<file path="src/rtl/alu_pkg.sv">
// Shared ALU definitions.
//   MODE_ADD / MODE_SUB : encodings of the add/sub unit's mode input
//   DEF_WIDTH / DEF_SLICE: default operand width and bits per pipeline stage
package alu_pkg;

  localparam logic MODE_ADD = 1'b0;
  localparam logic MODE_SUB = 1'b1;

  localparam int DEF_WIDTH = 32;
  localparam int DEF_SLICE = 8;

endpackage

</file>
<file path="src/rtl/slice_adder.sv">
// Combinational SLICE-bit adder used for one pipeline stage of the add/sub unit.
//   a, b : slice operands
//   cin  : carry into bit 0 of the slice
//   s    : slice sum
//   cout : carry out of the slice MSB
module slice_adder #(
  parameter int SLICE = 8
) (
  input  logic [SLICE-1:0] a,
  input  logic [SLICE-1:0] b,
  input  logic             cin,
  output logic [SLICE-1:0] s,
  output logic             cout
);

  assign {cout, s} = {1'b0, a} + {1'b0, b} + {{SLICE{1'b0}}, cin};

endmodule

</file>
<file path="src/rtl/pipelined_add_sub.sv">
// Pipelined WIDTH-bit add/subtract unit. The word is added SLICE bits per
// stage, so latency is NSTAGE = WIDTH/SLICE cycles at one op per cycle.
//   clk, reset_n           : clock, asynchronous active-low reset
//   in_valid / in_ready    : operand handshake (in_ready is combinational)
//   in1, in2, carry_in     : operands; carry_in is used for ADD only
//   mode                   : MODE_ADD (in1+in2+carry_in) or MODE_SUB (in1-in2)
//   out_valid / out_ready  : result handshake with backpressure
//   sum, carry_out         : result; for SUB carry_out = 1 means no borrow
//   overflow, zero, negative: signed overflow, sum == 0, sum MSB
module pipelined_add_sub
  import alu_pkg::*;
#(
  parameter int WIDTH = DEF_WIDTH,
  parameter int SLICE = DEF_SLICE
) (
  input  logic             clk,
  input  logic             reset_n,
  input  logic             in_valid,
  output logic             in_ready,
  input  logic [WIDTH-1:0] in1,
  input  logic [WIDTH-1:0] in2,
  input  logic             carry_in,
  input  logic             mode,
  output logic             out_valid,
  input  logic             out_ready,
  output logic [WIDTH-1:0] sum,
  output logic             carry_out,
  output logic             overflow,
  output logic             zero,
  output logic             negative
);

  localparam int NSTAGE = WIDTH / SLICE;

  if ((SLICE < 1) || ((WIDTH % SLICE) != 0)) begin : g_bad_width
    $error("pipelined_add_sub: WIDTH must be a non-zero multiple of SLICE");
  end

  // Signed overflow: operands agree in sign but the result does not.
  function automatic logic f_overflow(input logic a_msb, input logic b_msb,
                                      input logic s_msb);
    return (a_msb == b_msb) && (s_msb != a_msb);
  endfunction

  logic             adv;
  logic             accept;
  logic [WIDTH-1:0] b_eff;
  logic             c_eff;

  // The whole pipe moves only when the output register is free or being taken.
  assign adv      = !(out_valid && !out_ready);
  assign in_ready = reset_n && adv;
  assign accept   = in_valid && in_ready;

  // Subtraction is A + ~B + 1; the caller's carry_in is ignored for SUB.
  assign b_eff = (mode == MODE_ADD) ? in2 : ~in2;
  assign c_eff = (mode == MODE_SUB) ? 1'b1 : carry_in;

  for (genvar k = 0; k < NSTAGE; k++) begin : g_stg
    localparam int REM = WIDTH - k * SLICE;   // operand bits not yet added
    localparam int LO  = k * SLICE;           // result bits already completed

    logic [REM-1:0]      a_rem;
    logic [REM-1:0]      b_rem;
    logic                cin_k;
    logic                vld_k;
    logic [SLICE-1:0]    s_k;
    logic                cout_k;
    logic [LO+SLICE-1:0] res_nxt;

    if (k == 0) begin : g_src
      assign a_rem   = in1;
      assign b_rem   = b_eff;
      assign cin_k   = c_eff;
      assign vld_k   = accept;
      assign res_nxt = s_k;
    end else begin : g_src
      assign a_rem   = g_stg[k-1].g_mid.a_p;
      assign b_rem   = g_stg[k-1].g_mid.b_p;
      assign cin_k   = g_stg[k-1].g_mid.c_p;
      assign vld_k   = g_stg[k-1].g_mid.vld_p;
      assign res_nxt = {s_k, g_stg[k-1].g_mid.res_p};
    end

    slice_adder #(.SLICE(SLICE)) u_slice (
      .a    (a_rem[SLICE-1:0]),
      .b    (b_rem[SLICE-1:0]),
      .cin  (cin_k),
      .s    (s_k),
      .cout (cout_k)
    );

    if (k < NSTAGE - 1) begin : g_mid
      // ---- stage k register: carry, finished low slices, skewed high operand bits
      logic                vld_p;
      logic                c_p;
      logic [REM-SLICE-1:0] a_p;
      logic [REM-SLICE-1:0] b_p;
      logic [LO+SLICE-1:0] res_p;

      always_ff @(posedge clk or negedge reset_n) begin
        if (!reset_n) begin
          vld_p <= 1'b0;
        end else if (adv) begin
          vld_p <= vld_k;
        end
      end

      always_ff @(posedge clk) begin
        if (adv) begin
          c_p   <= cout_k;
          a_p   <= a_rem[REM-1:SLICE];
          b_p   <= b_rem[REM-1:SLICE];
          res_p <= res_nxt;
        end
      end
    end else begin : g_last
      // ---- final stage register: result and flags; held while no new result
      always_ff @(posedge clk or negedge reset_n) begin
        if (!reset_n) begin
          out_valid <= 1'b0;
          sum       <= '0;
          carry_out <= 1'b0;
          overflow  <= 1'b0;
          zero      <= 1'b0;
          negative  <= 1'b0;
        end else if (adv) begin
          out_valid <= vld_k;
          if (vld_k) begin
            sum       <= res_nxt;
            carry_out <= cout_k;
            overflow  <= f_overflow(a_rem[REM-1], b_rem[REM-1], s_k[SLICE-1]);
            zero      <= (res_nxt == '0);
            negative  <= res_nxt[WIDTH-1];
          end
        end
      end
    end
  end

endmodule

</file>
<file path="config.mk">
export PLATFORM = asap7
export DESIGN_NAME = pipelined_add_sub
export DESIGN_NICKNAME = d
export VERILOG_FILES = /design/src/rtl/alu_pkg.sv /design/src/rtl/slice_adder.sv /design/src/rtl/pipelined_add_sub.sv
export SDC_FILE = /design/constraint.sdc
export NUM_CORES = 1
export LEC_CHECK = 0
export ABC_CLOCK_PERIOD_IN_PS = 330
export BUFFER_PORTS_ARGS = -buffer_cell BUFx4_ASAP7_75t_R
export CORE_ASPECT_RATIO = 0.75
export CORE_MARGIN = 2.5
export CORE_UTILIZATION = 54
export CORNER = BC
export CTS_CLUSTER_DIAMETER = 30
export CTS_CLUSTER_SIZE = 12
export DETAILED_ROUTE_END_ITERATION = 10
export MAX_ROUTING_LAYER = M5
export PLACE_DENSITY = 0.79
export SETUP_SLACK_MARGIN = 5.0
export SLEW_MARGIN = 20
export SYNTH_ARGS = -nofsm -noshare
export SYNTH_HDL_FRONTEND = slang
export SYNTH_SLANG_ARGS = --single-unit
export TNS_END_PERCENT = 50
</file>
<file path="constraint.sdc">
# times in ps, capacitances in fF
create_clock -name clk -period 330 [get_ports clk]
set_clock_uncertainty 5 [all_clocks]
set_input_delay 16.5 -clock clk [delete_from_list [all_inputs] [get_ports clk]]
set_output_delay 16.5 -clock clk [all_outputs]
set_load 2 [all_outputs]
</file>
* Word-level counts from Yosys, hierarchy flattened
Index checks and enable logic that the tools add are counted.
** Storage, ports and cells
- Output and inout port bits :: 38
- Input bits :: 70
- Register bits :: 187
** Operators by class
- Bitwise logic cells :: 2
- Muxes and demuxes :: 2
- Equal/unequal tests :: 2
- $add $sub $neg :: 8
- Reduce and logical (&&, ||, !) cells :: 8
** Operators with widths (number)
- 8-bit by 8-bit adder with 9-bit output :: 4
- 9-bit by 1-bit adder with 9-bit output :: 4
- 32-bit logical NOT :: 1
- 32-bit two-way mux :: 1
- 32-bit NOT :: 1
- 1-bit logical AND :: 4
- 1-bit logical NOT :: 2
- 2-bit AND reduction :: 1
- 1-bit equality test :: 1
- 1-bit two-way mux :: 1
- 1-bit inequality test :: 1
- 1-bit NOT :: 1

* Longest topological paths before layout
Gate-level depths: netlist of run 1.
- Depth in word-level cells :: 5
- Gate-level depth with buffers :: 13
- Gate-level depth less buffers :: 12

* Modules after synthesis
A second synthesis of run 1 with hierarchy kept.
** Second synthesis, totals
- Cells, all modules :: 919
- Area, all modules :: 129.427 um^2
** By module, submodules not included
- pipelined_add_sub :: sequential area each 57.649 um^2, instances 1, area an instance 107.600 um^2, cells each 741
- slice_adder (g_stg[0].u_slice ...) :: sequential area each 0.000 um^2, instances 3, area an instance 5.599 um^2, cells each 46
- slice_adder (g_stg[3].u_slice) :: sequential area each 0.000 um^2, instances 1, area an instance 5.030 um^2, cells each 40

* Least setup slack after synthesis of run 1
Ideal clock, no wire load.
- Path kind :: input to register
- Start :: in mode
- End :: reg g_stg[0].g_mid.res_p[7]
- Cell stages on the path :: 13
- Required time :: 309.8 ps
- Path buffers :: 4
- Arrival time :: 317.6 ps
- Path slack :: -7.7 ps
- Cells stage by stage :: BUFx6f BUFx2 BUFx2 BUFx2 XNOR2x2 FAx1 OR2x2 AO21x1 AND3x1 AO221x1 AO32x1 AND4x1 OA31x2
** On the way
- Word-level cells in the longest chain between the ends :: 3
- Elaborated cells on any way between the ends :: 4
** RTL lines
- start, declared :: line pipelined_add_sub.sv:23 : input logic mode,
- 32-bit two-way mux :: line pipelined_add_sub.sv:56 : assign b_eff = (mode == MODE_ADD) ? in2 : ~in2;
- 8-bit by 8-bit adder with 9-bit output :: line slice_adder.sv:16 : assign {cout, s} = {1'b0, a} + {1'b0, b} + {{SLICE{1'b0}}, cin};
- 9-bit by 1-bit adder with 9-bit output * :: line slice_adder.sv:16
- end signal, assigned :: line pipelined_add_sub.sv:114 : res_p <= res_nxt;
- end, declared :: line pipelined_add_sub.sv:99 : logic [LO+SLICE-1:0] res_p;
Mark *: on every way between the ends. The rest lies on a longest branch, timed or not.
A chain may end at the register's enable or synchronous reset.

* Final worst setup path of run 1
- Start :: reg g_stg[0].g_mid.c_p
- End :: reg g_stg[1].g_mid.c_p
** On the way
- Word-level cells in the longest chain between the ends :: 1
** RTL lines
- start, declared :: line pipelined_add_sub.sv:96 : logic c_p;
- start signal, assigned :: line pipelined_add_sub.sv:111 : c_p <= cout_k;
- 9-bit by 1-bit adder with 9-bit output :: line slice_adder.sv:16
- end signal, assigned :: line pipelined_add_sub.sv:111
- end, declared :: line pipelined_add_sub.sv:96
Every way passes these cells.

==> results of run 1 <==
metrics by stage:
stage               cells  hold slack [ps]  setup slack [ps]  area (sq um)
floorplan             939           -5.404             5.431         131.3
global placement     1103            26.80             48.48         142.7
detailed placement   1103            26.65             46.02         142.7
CTS                  1286           0.5694             47.35         161.1
global route         1286           0.6678             40.11         161.1
finish               1286            2.053             47.65         161.1
sequential cells by signal (all words and copies together), names as in the netlist, 3 cells and up:
name,count
g_stg.g_mid.a_p,48
g_stg.g_mid.b_p,48
g_stg.g_mid.res_p,48
sum,31
g_stg.g_mid.c_p,3
g_stg.g_mid.vld_p,3
synth_stat cells (all sizes together):
master	number	area share, %
DFFHQN	147	33
AND2	87	5.9
AO21	76	5.1
AOI21	72	6.5
INV	70	2.4
NOR2	67	4.5
NAND2	53	3.6
OA21	52	4.1
BUF	51	3.0
XOR2	41	5.1
DFFASRHQN	39	11
XNOR2	35	4.3
MAJ	26	2.6
AND3	11	0.74
OR2	11	0.74
FA	10	1.6
OR3	9	0.61
OA211	8	0.72
AND4	7	0.55
AO221	4	0.45
OA22	3	0.34
OA31	3	0.51
OAI22	3	0.34
AO22	2	0.20
AOI22	2	0.22
OA221	2	0.36
OAI21	2	0.18
AND5	1	0.090
AO31	1	0.18
AO32	1	0.090
AOI221	1	0.16
NAND3	1	0.12
OA33	1	0.11
OR4	1	0.079
TIEHI	1	0.034
cell families after synthesis:
family          count (synthesis)  synth area share, %
other cells                     1              0.03374
simple gates                  248                16.90
xor+xnor                       76                9.403
buf+inv                       121                5.421
compound gates                233                19.56
fa+ha+maj                      36                4.207
flops                         186                44.47
worst paths after layout:
path                                        startpoint                     end  slack (ps)
worst max-delay path                g_stg[0].g_mid.c_p      g_stg[1].g_mid.c_p          48
worst min-delay path                           in1[31]  g_stg[0].g_mid.a_p[23]           2
worst max register to register      g_stg[0].g_mid.c_p      g_stg[1].g_mid.c_p          48
worst min register to register  g_stg[1].g_mid.a_p[15]   g_stg[2].g_mid.a_p[7]          28
max in group asynchronous                      reset_n                 sum[24]         271
min in group asynchronous                      reset_n                 sum[10]          12
final cells by class:
cell class	count	area [sq um]
Tap cell	96	2.799
Clock inverter	10	2.260
Fill cell	1140	69.87
Multi-Input combinational cell	593	65.11
Sequential cell	186	57.65
Tie cell	39	1.706
Inverter	70	3.135
Clock buffer	22	5.147
Timing Repair Buffer	270	23.27
metal layers:
metal | global-route usage (%) | wire, um | vias up
M1 | - | - | 3426
M2 | 17.24 | 1080 | 4429
M3 | 12.28 | 1043 | 358
M4 | 3.061 | 228 | 61
M5 | 1.548 | 63 | 0
M6 | - | 0 | 0
M7 | - | 0 | -
what timing repair did:
item                                   4_1_cts  5_1_grt
hold buffers                               151        0
setup buffers                                0        0
endpoints found under the hold margin       94        0
power by group:
part / leakage, nW / internal [W] / switching (W)
logic: 66.4 / 0.00124 / 0.000913
registers: 26.9 / 0.00155 / 0.000361
clock network: 6.06 / 0.000476 / 0.000364
worst reg2reg max path, stage by stage (launching register included):
cell      delay [ps]
DFFHQNx1          41
INVx1             14
FAx1              23
MAJx2             28
MAJx2             20
INVx1              9
FAx1              20
MAJx2             26
MAJx2             22
MAJx2             21
MAJx2             20
NAND2x1            7
OA21x2            17
==> results_dict.tcl, run 1 <==
set metrics [dict create \
    cts_root_buffer "BUFx4" \
    worst_path_largest_cell_delay_ps 41 \
    cp_common_cell "MAJx2" \
    initial_core_util_pct 56.13 \
    fin_nets 1257 \
    port_buffers 107 \
    pin_count 108 \
    placeableCoreArea_sq_um 230.9 \
    rsz0062_at_grt "false" \
    via_count 8274 \
    drc 0 \
    grt_first_pass_wirelength_um 3906 \
    via_per_inst 6.434 \
    antenna_cells 0 \
    crit_type "reg2reg" \
    path_depth 12 \
    row_count 48 \
    crit_chain "INVx1 > FAx1 > MAJx2 > MAJx2 > INVx1 > FAx1 > MAJx2 > MAJx2 > MAJx2 > MAJx2 > NAND2x1 > OA21x2" \
    clock-sinks 186 \
    cts_resized 0 \
    grt_max_degree 75 \
    drt_first_pass_iters 4 \
    gr-usage-all-layers_pct 9.073 \
    power_density_nw_per_um2 30430 \
    rr_worst_depth 12 \
    power_w 0.004902 \
    ir_drop_mv 9.335 \
    synthToLayoutAreaGrowth_pct 24.26 \
    cts_tree "built" \
    period_share_pct 85.56 \
    yosysSeqAreaShare_pct 44.47 \
    gp_congestion 0.6019 \
    ys_seq_elements 186 \
    wl_per_cell_um 1.878 \
    critPathRequiredTime_ps 379 \
    final_util_pct 69.75 \
    drv_cap 0 \
    drive_gt1_share_pct 48.32 \
    netlist_instances 901 \
    max_freq_mhz 3542 \
    status "finished, final reports clean" \
    dr.first_iter.drc_count 233 \
    critPathMaxFanout 2 \
    cp_top_family "adder cells" \
    crit_arrival_ps 332 \
    synth_cell_types 38 \
    hold_depth 5 \
    final_cell_mix "BUFx2, DFFHQNx1, BUFx4" \
    cts_inserted_buffers 17 \
    hp-class "in2reg" \
    leakagePower_nw 99.31 \
    cp-end-kind "register" \
    crit_path_start_kind "register" \
    critPathSlowestCell "DFFHQNx1" \
    dp_hpwl_um 1710 \
    ys_warn_count 1 \
    drv_slew 0 \
    worst_pin_slew_ps 171.0 \
    antenna_left 0 \
    avgSynthCellArea_sq_um 0.1439 \
    hold_viol 0 \
    worst-path-buf-inv 2 \
    die-area_sq_um 421.6 \
    path_clk_slew_ps 15 \
    setup_viol 0 \
    fin_tns_setup_ps 0 \
    synth_area_sq_um 129.6 \
    fin_crit_ps 282.4 \
    cts.htree.levels 4 \
    final_common_cell "BUFx2" \
    slew_headroom_pct 46.57 \
    gr-total-overflow 0 \
    die_x_um 22.89 \
    clk_path_buf_depth 2 \
    fp.dieH_um 18.42 \
    clkLatencyLatePin_ps 65 \
    wirelength_um 2415 \
    grt_pass1_vias 7773 \
]
Note: power is estimated with default switching activity, not from simulation.
==> run 2: changes to the inputs <==
--- a/config.mk
+++ b/config.mk
@@ -5,17 +5,17 @@
 export SDC_FILE = /design/constraint.sdc
 export NUM_CORES = 1
 export LEC_CHECK = 0
-export ABC_CLOCK_PERIOD_IN_PS = 330
+export ABC_CLOCK_PERIOD_IN_PS = 280
 export BUFFER_PORTS_ARGS = -buffer_cell BUFx4_ASAP7_75t_R
 export CORE_ASPECT_RATIO = 0.75
 export CORE_MARGIN = 2.5
-export CORE_UTILIZATION = 54
+export CORE_UTILIZATION = 55
 export CORNER = BC
 export CTS_CLUSTER_DIAMETER = 30
 export CTS_CLUSTER_SIZE = 12
 export DETAILED_ROUTE_END_ITERATION = 10
 export MAX_ROUTING_LAYER = M5
-export PLACE_DENSITY = 0.79
+export PLACE_DENSITY = 0.77
 export SETUP_SLACK_MARGIN = 5.0
 export SLEW_MARGIN = 20
 export SYNTH_ARGS = -nofsm -noshare
==> constraint.sdc (replaced) <==
# times in ps, capacitances in fF
create_clock -name clk -period 280 [get_ports clk]
set_clock_uncertainty 5 [all_clocks]
set_input_delay 14 -clock clk [delete_from_list [all_inputs] [get_ports clk]]
set_output_delay 14 -clock clk [all_outputs]
set_load 2 [all_outputs]
==> run 2 against run 1 <==
Compared with the run above:
- clock power rose by 4.6%
- maximum frequency up 3.8%
- core utilization rose by 1.3 points
- via count up 1.6%
- sequential power grew 18%
- sequential cell count unchanged
- register-to-register slack worse by 40 ps
- worst hold slack worse by 1.2 ps
- sequential share of layout area down 0.33 points
- largest cell class unchanged
- highest routed layer unchanged
==> results_dict.tcl, run 2 (synthesis results as in run 1) <==
set metrics [dict create \
    final-seq-area_sq_um 57.65 \
    dp.cells 1108 \
    row_count 48 \
    rr_endpoint "g_stg[1].g_mid.c_p" \
    hp-class "in2reg" \
    cts_root_buffer "BUFx4" \
    fin_crit_ps 272.1 \
    wirelength_um 2420 \
    drc 0 \
    hold_slack_ps 0.8104 \
    critPathSlowestCell "DFFHQNx1" \
    antenna_left 0 \
    gr-total-overflow 0 \
    cp_common_cell "MAJx2" \
    dp_slack_ps -0.2969 \
    cp-end-kind "register" \
    drive_gt1_share_pct 50.45 \
    rrSetupSlack_ps 8 \
    grt_pass1_vias 7942 \
    gp_congestion 0.5970 \
    hold_depth 4 \
    via_per_inst 6.354 \
    r2r-start "g_stg[0].g_mid.c_p" \
    grt_max_degree 93 \
    crit_type "reg2reg" \
    die-area_sq_um 415.8 \
    grt_first_pass_wirelength_um 3893 \
    final_common_cell "BUFx2" \
    antenna_cells 0 \
    ir_drop_mv 11.74 \
    drv_slew 0 \
    largestRegisters "g_stg.g_mid.a_p (48), g_stg.g_mid.b_p (48), g_stg.g_mid.res_p (48)" \
    cts_inserted_buffers 17 \
    period_share_pct 97.18 \
    setup_viol 0 \
    critPathRequiredTime_ps 329 \
    worst_pin_slew_ps 145.8 \
    initial_core_util_pct 56.65 \
    drv_cap 0 \
    clock-sinks 186 \
    fp.dieH_um 18.30 \
    gr-usage-all-layers_pct 9.262 \
    crit_arrival_ps 321 \
    crit_path_start_kind "register" \
    cts.htree.levels 4 \
    final_util_pct 71.04 \
    finalWorstSetupSlack_ps 7.888 \
    cts_tree "built" \
    placeableCoreArea_sq_um 228.8 \
    max_freq_mhz 3675 \
    path_clk_slew_ps 14 \
    drt_first_pass_iters 4 \
    dp_hpwl_um 1699 \
    hold_viol 0 \
    nFillCells 1132 \
    worst-path-buf-inv 2 \
    whs_endpoint "g_stg[2].g_mid.res_p[6]" \
    via_count 8406 \
    wl_per_cell_um 1.829 \
    multi_input_area_sq_um 65.11 \
    power_w 0.005721 \
    rsz0062_at_grt "true" \
    critPathMaxFanout 2 \
    cp_top_family "adder cells" \
    pin_count 108 \
    slew_headroom_pct 54.45 \
    min_from "out_ready" \
    crit_chain "INVx2 > FAx1 > MAJx2 > MAJx2 > INVx2 > FAx1 > MAJx2 > MAJx2 > MAJx2 > MAJx2 > NAND2x1 > OA21x2" \
    clk_path_buf_depth 2 \
    clkLatencyLatePin_ps 66 \
    fin_cells 1323 \
    worst_path_largest_cell_delay_ps 41 \
    leakagePower_nw 100.4 \
    power_density_nw_per_um2 35190 \
    final_cell_mix "BUFx2, DFFHQNx1, BUFx4" \
    port_buffers 107 \
    dr.first_iter.drc_count 182 \
    rr_worst_depth 12 \
    status "finished, final reports clean" \
    die_x_um 22.73 \
    fin_nets 1294 \
    synthToLayoutAreaGrowth_pct 25.41 \
]
## run 2: changes by cell type in the layout (fill, tap and decap cells not counted)
cell / change
BUFx2: +28
INVx8: +1
INVx1: -7
INVx6: +1
CKINVDCx5p33: -3
BUFx24: -2
BUFx3: +9
INVx4: +1
BUFx12: -1
INVx2: +7
INVx3: +1
INVx5: +2
## run 2: area by class of cell
cell class / count / share of cell area (%)
Multi-Input combinational cell: 593 / 40.05
Sequential cell: 186 / 35.46
Timing Repair Buffer: 307 / 16.05
Clock buffer: 19 / 2.484
Inverter: 70 / 1.991
Tap cell: 96 / 1.722
Clock inverter: 13 / 1.184
Tie cell: 39 / 1.049
## run 2: metal layers
metal / wire length (um) / track usage (%) / vias up / share of wire (%)
M3: 1050 / 12.22 / 296 / 43
M2: 1093 / 17.85 / 4545 / 45
M5: 71 / 1.810 / 0 / 2.9
M6: 0 / - / 0 / 0
M7: 0 / - / - / 0
M1: - / - / 3500 / -
M4: 204 / 3.158 / 65 / 8.4
## run 2: power breakdown
group / leakage [nW] / total, W / switching [W] / internal (W)
Combinational: 68.4 / 0.00259 / 0.00108 / 0.00151
Clock: 5.15 / 0.000879 / 0.000429 / 0.000450
Sequential: 26.9 / 0.00225 / 0.000427 / 0.00182
Total: 100 / 0.00572 / 0.00194 / 0.00378
## run 2: per-stage QoR
step	area, sq um	TNS, ps
global route	162.6	0
detailed placement	143.1	-0.2969
global placement	143.1	0
CTS	161.8	0
finish	162.6	0
floorplan	132.0	-18.44
## run 2: worst max path at each step
stage | startpoint | endpoint | slack [ps] | cells past startpoint
2_1_floorplan | mode | g_stg[0].g_mid.res_p[7] | -10 | 13
3_5_place_dp | g_stg[0].g_mid.a_p[0] | g_stg[1].g_mid.c_p | -0.3 | 12
6_report | g_stg[0].g_mid.c_p | g_stg[1].g_mid.c_p | 8 | 12
3_3_place_gp | g_stg[0].g_mid.c_p | g_stg[1].g_mid.c_p | 1 | 12
5_1_grt | g_stg[2].g_mid.c_p | zero | 1 | 11
4_1_cts | g_stg[0].g_mid.a_p[0] | g_stg[1].g_mid.c_p | 2 | 12
## run 2: worst reg2reg max path, delay by kind of cell, from the launching register on
family | cells | stage delay [ps]
AOI/OAI and AO/OA | 1 | 19
adders and majority gates | 8 | 174
DFF | 1 | 41
buffers and inverters | 2 | 17
and+or+nand+nor | 1 | 7
## run 2: what timing repair did
item	in CTS	in global routing
hold buffers	175	4
pin swaps	0	6
endpoints found under the hold margin	96	4
endpoints found under the setup margin	1	3
cloned	0	0
gates resized for setup	0	7
setup buffers	0	4
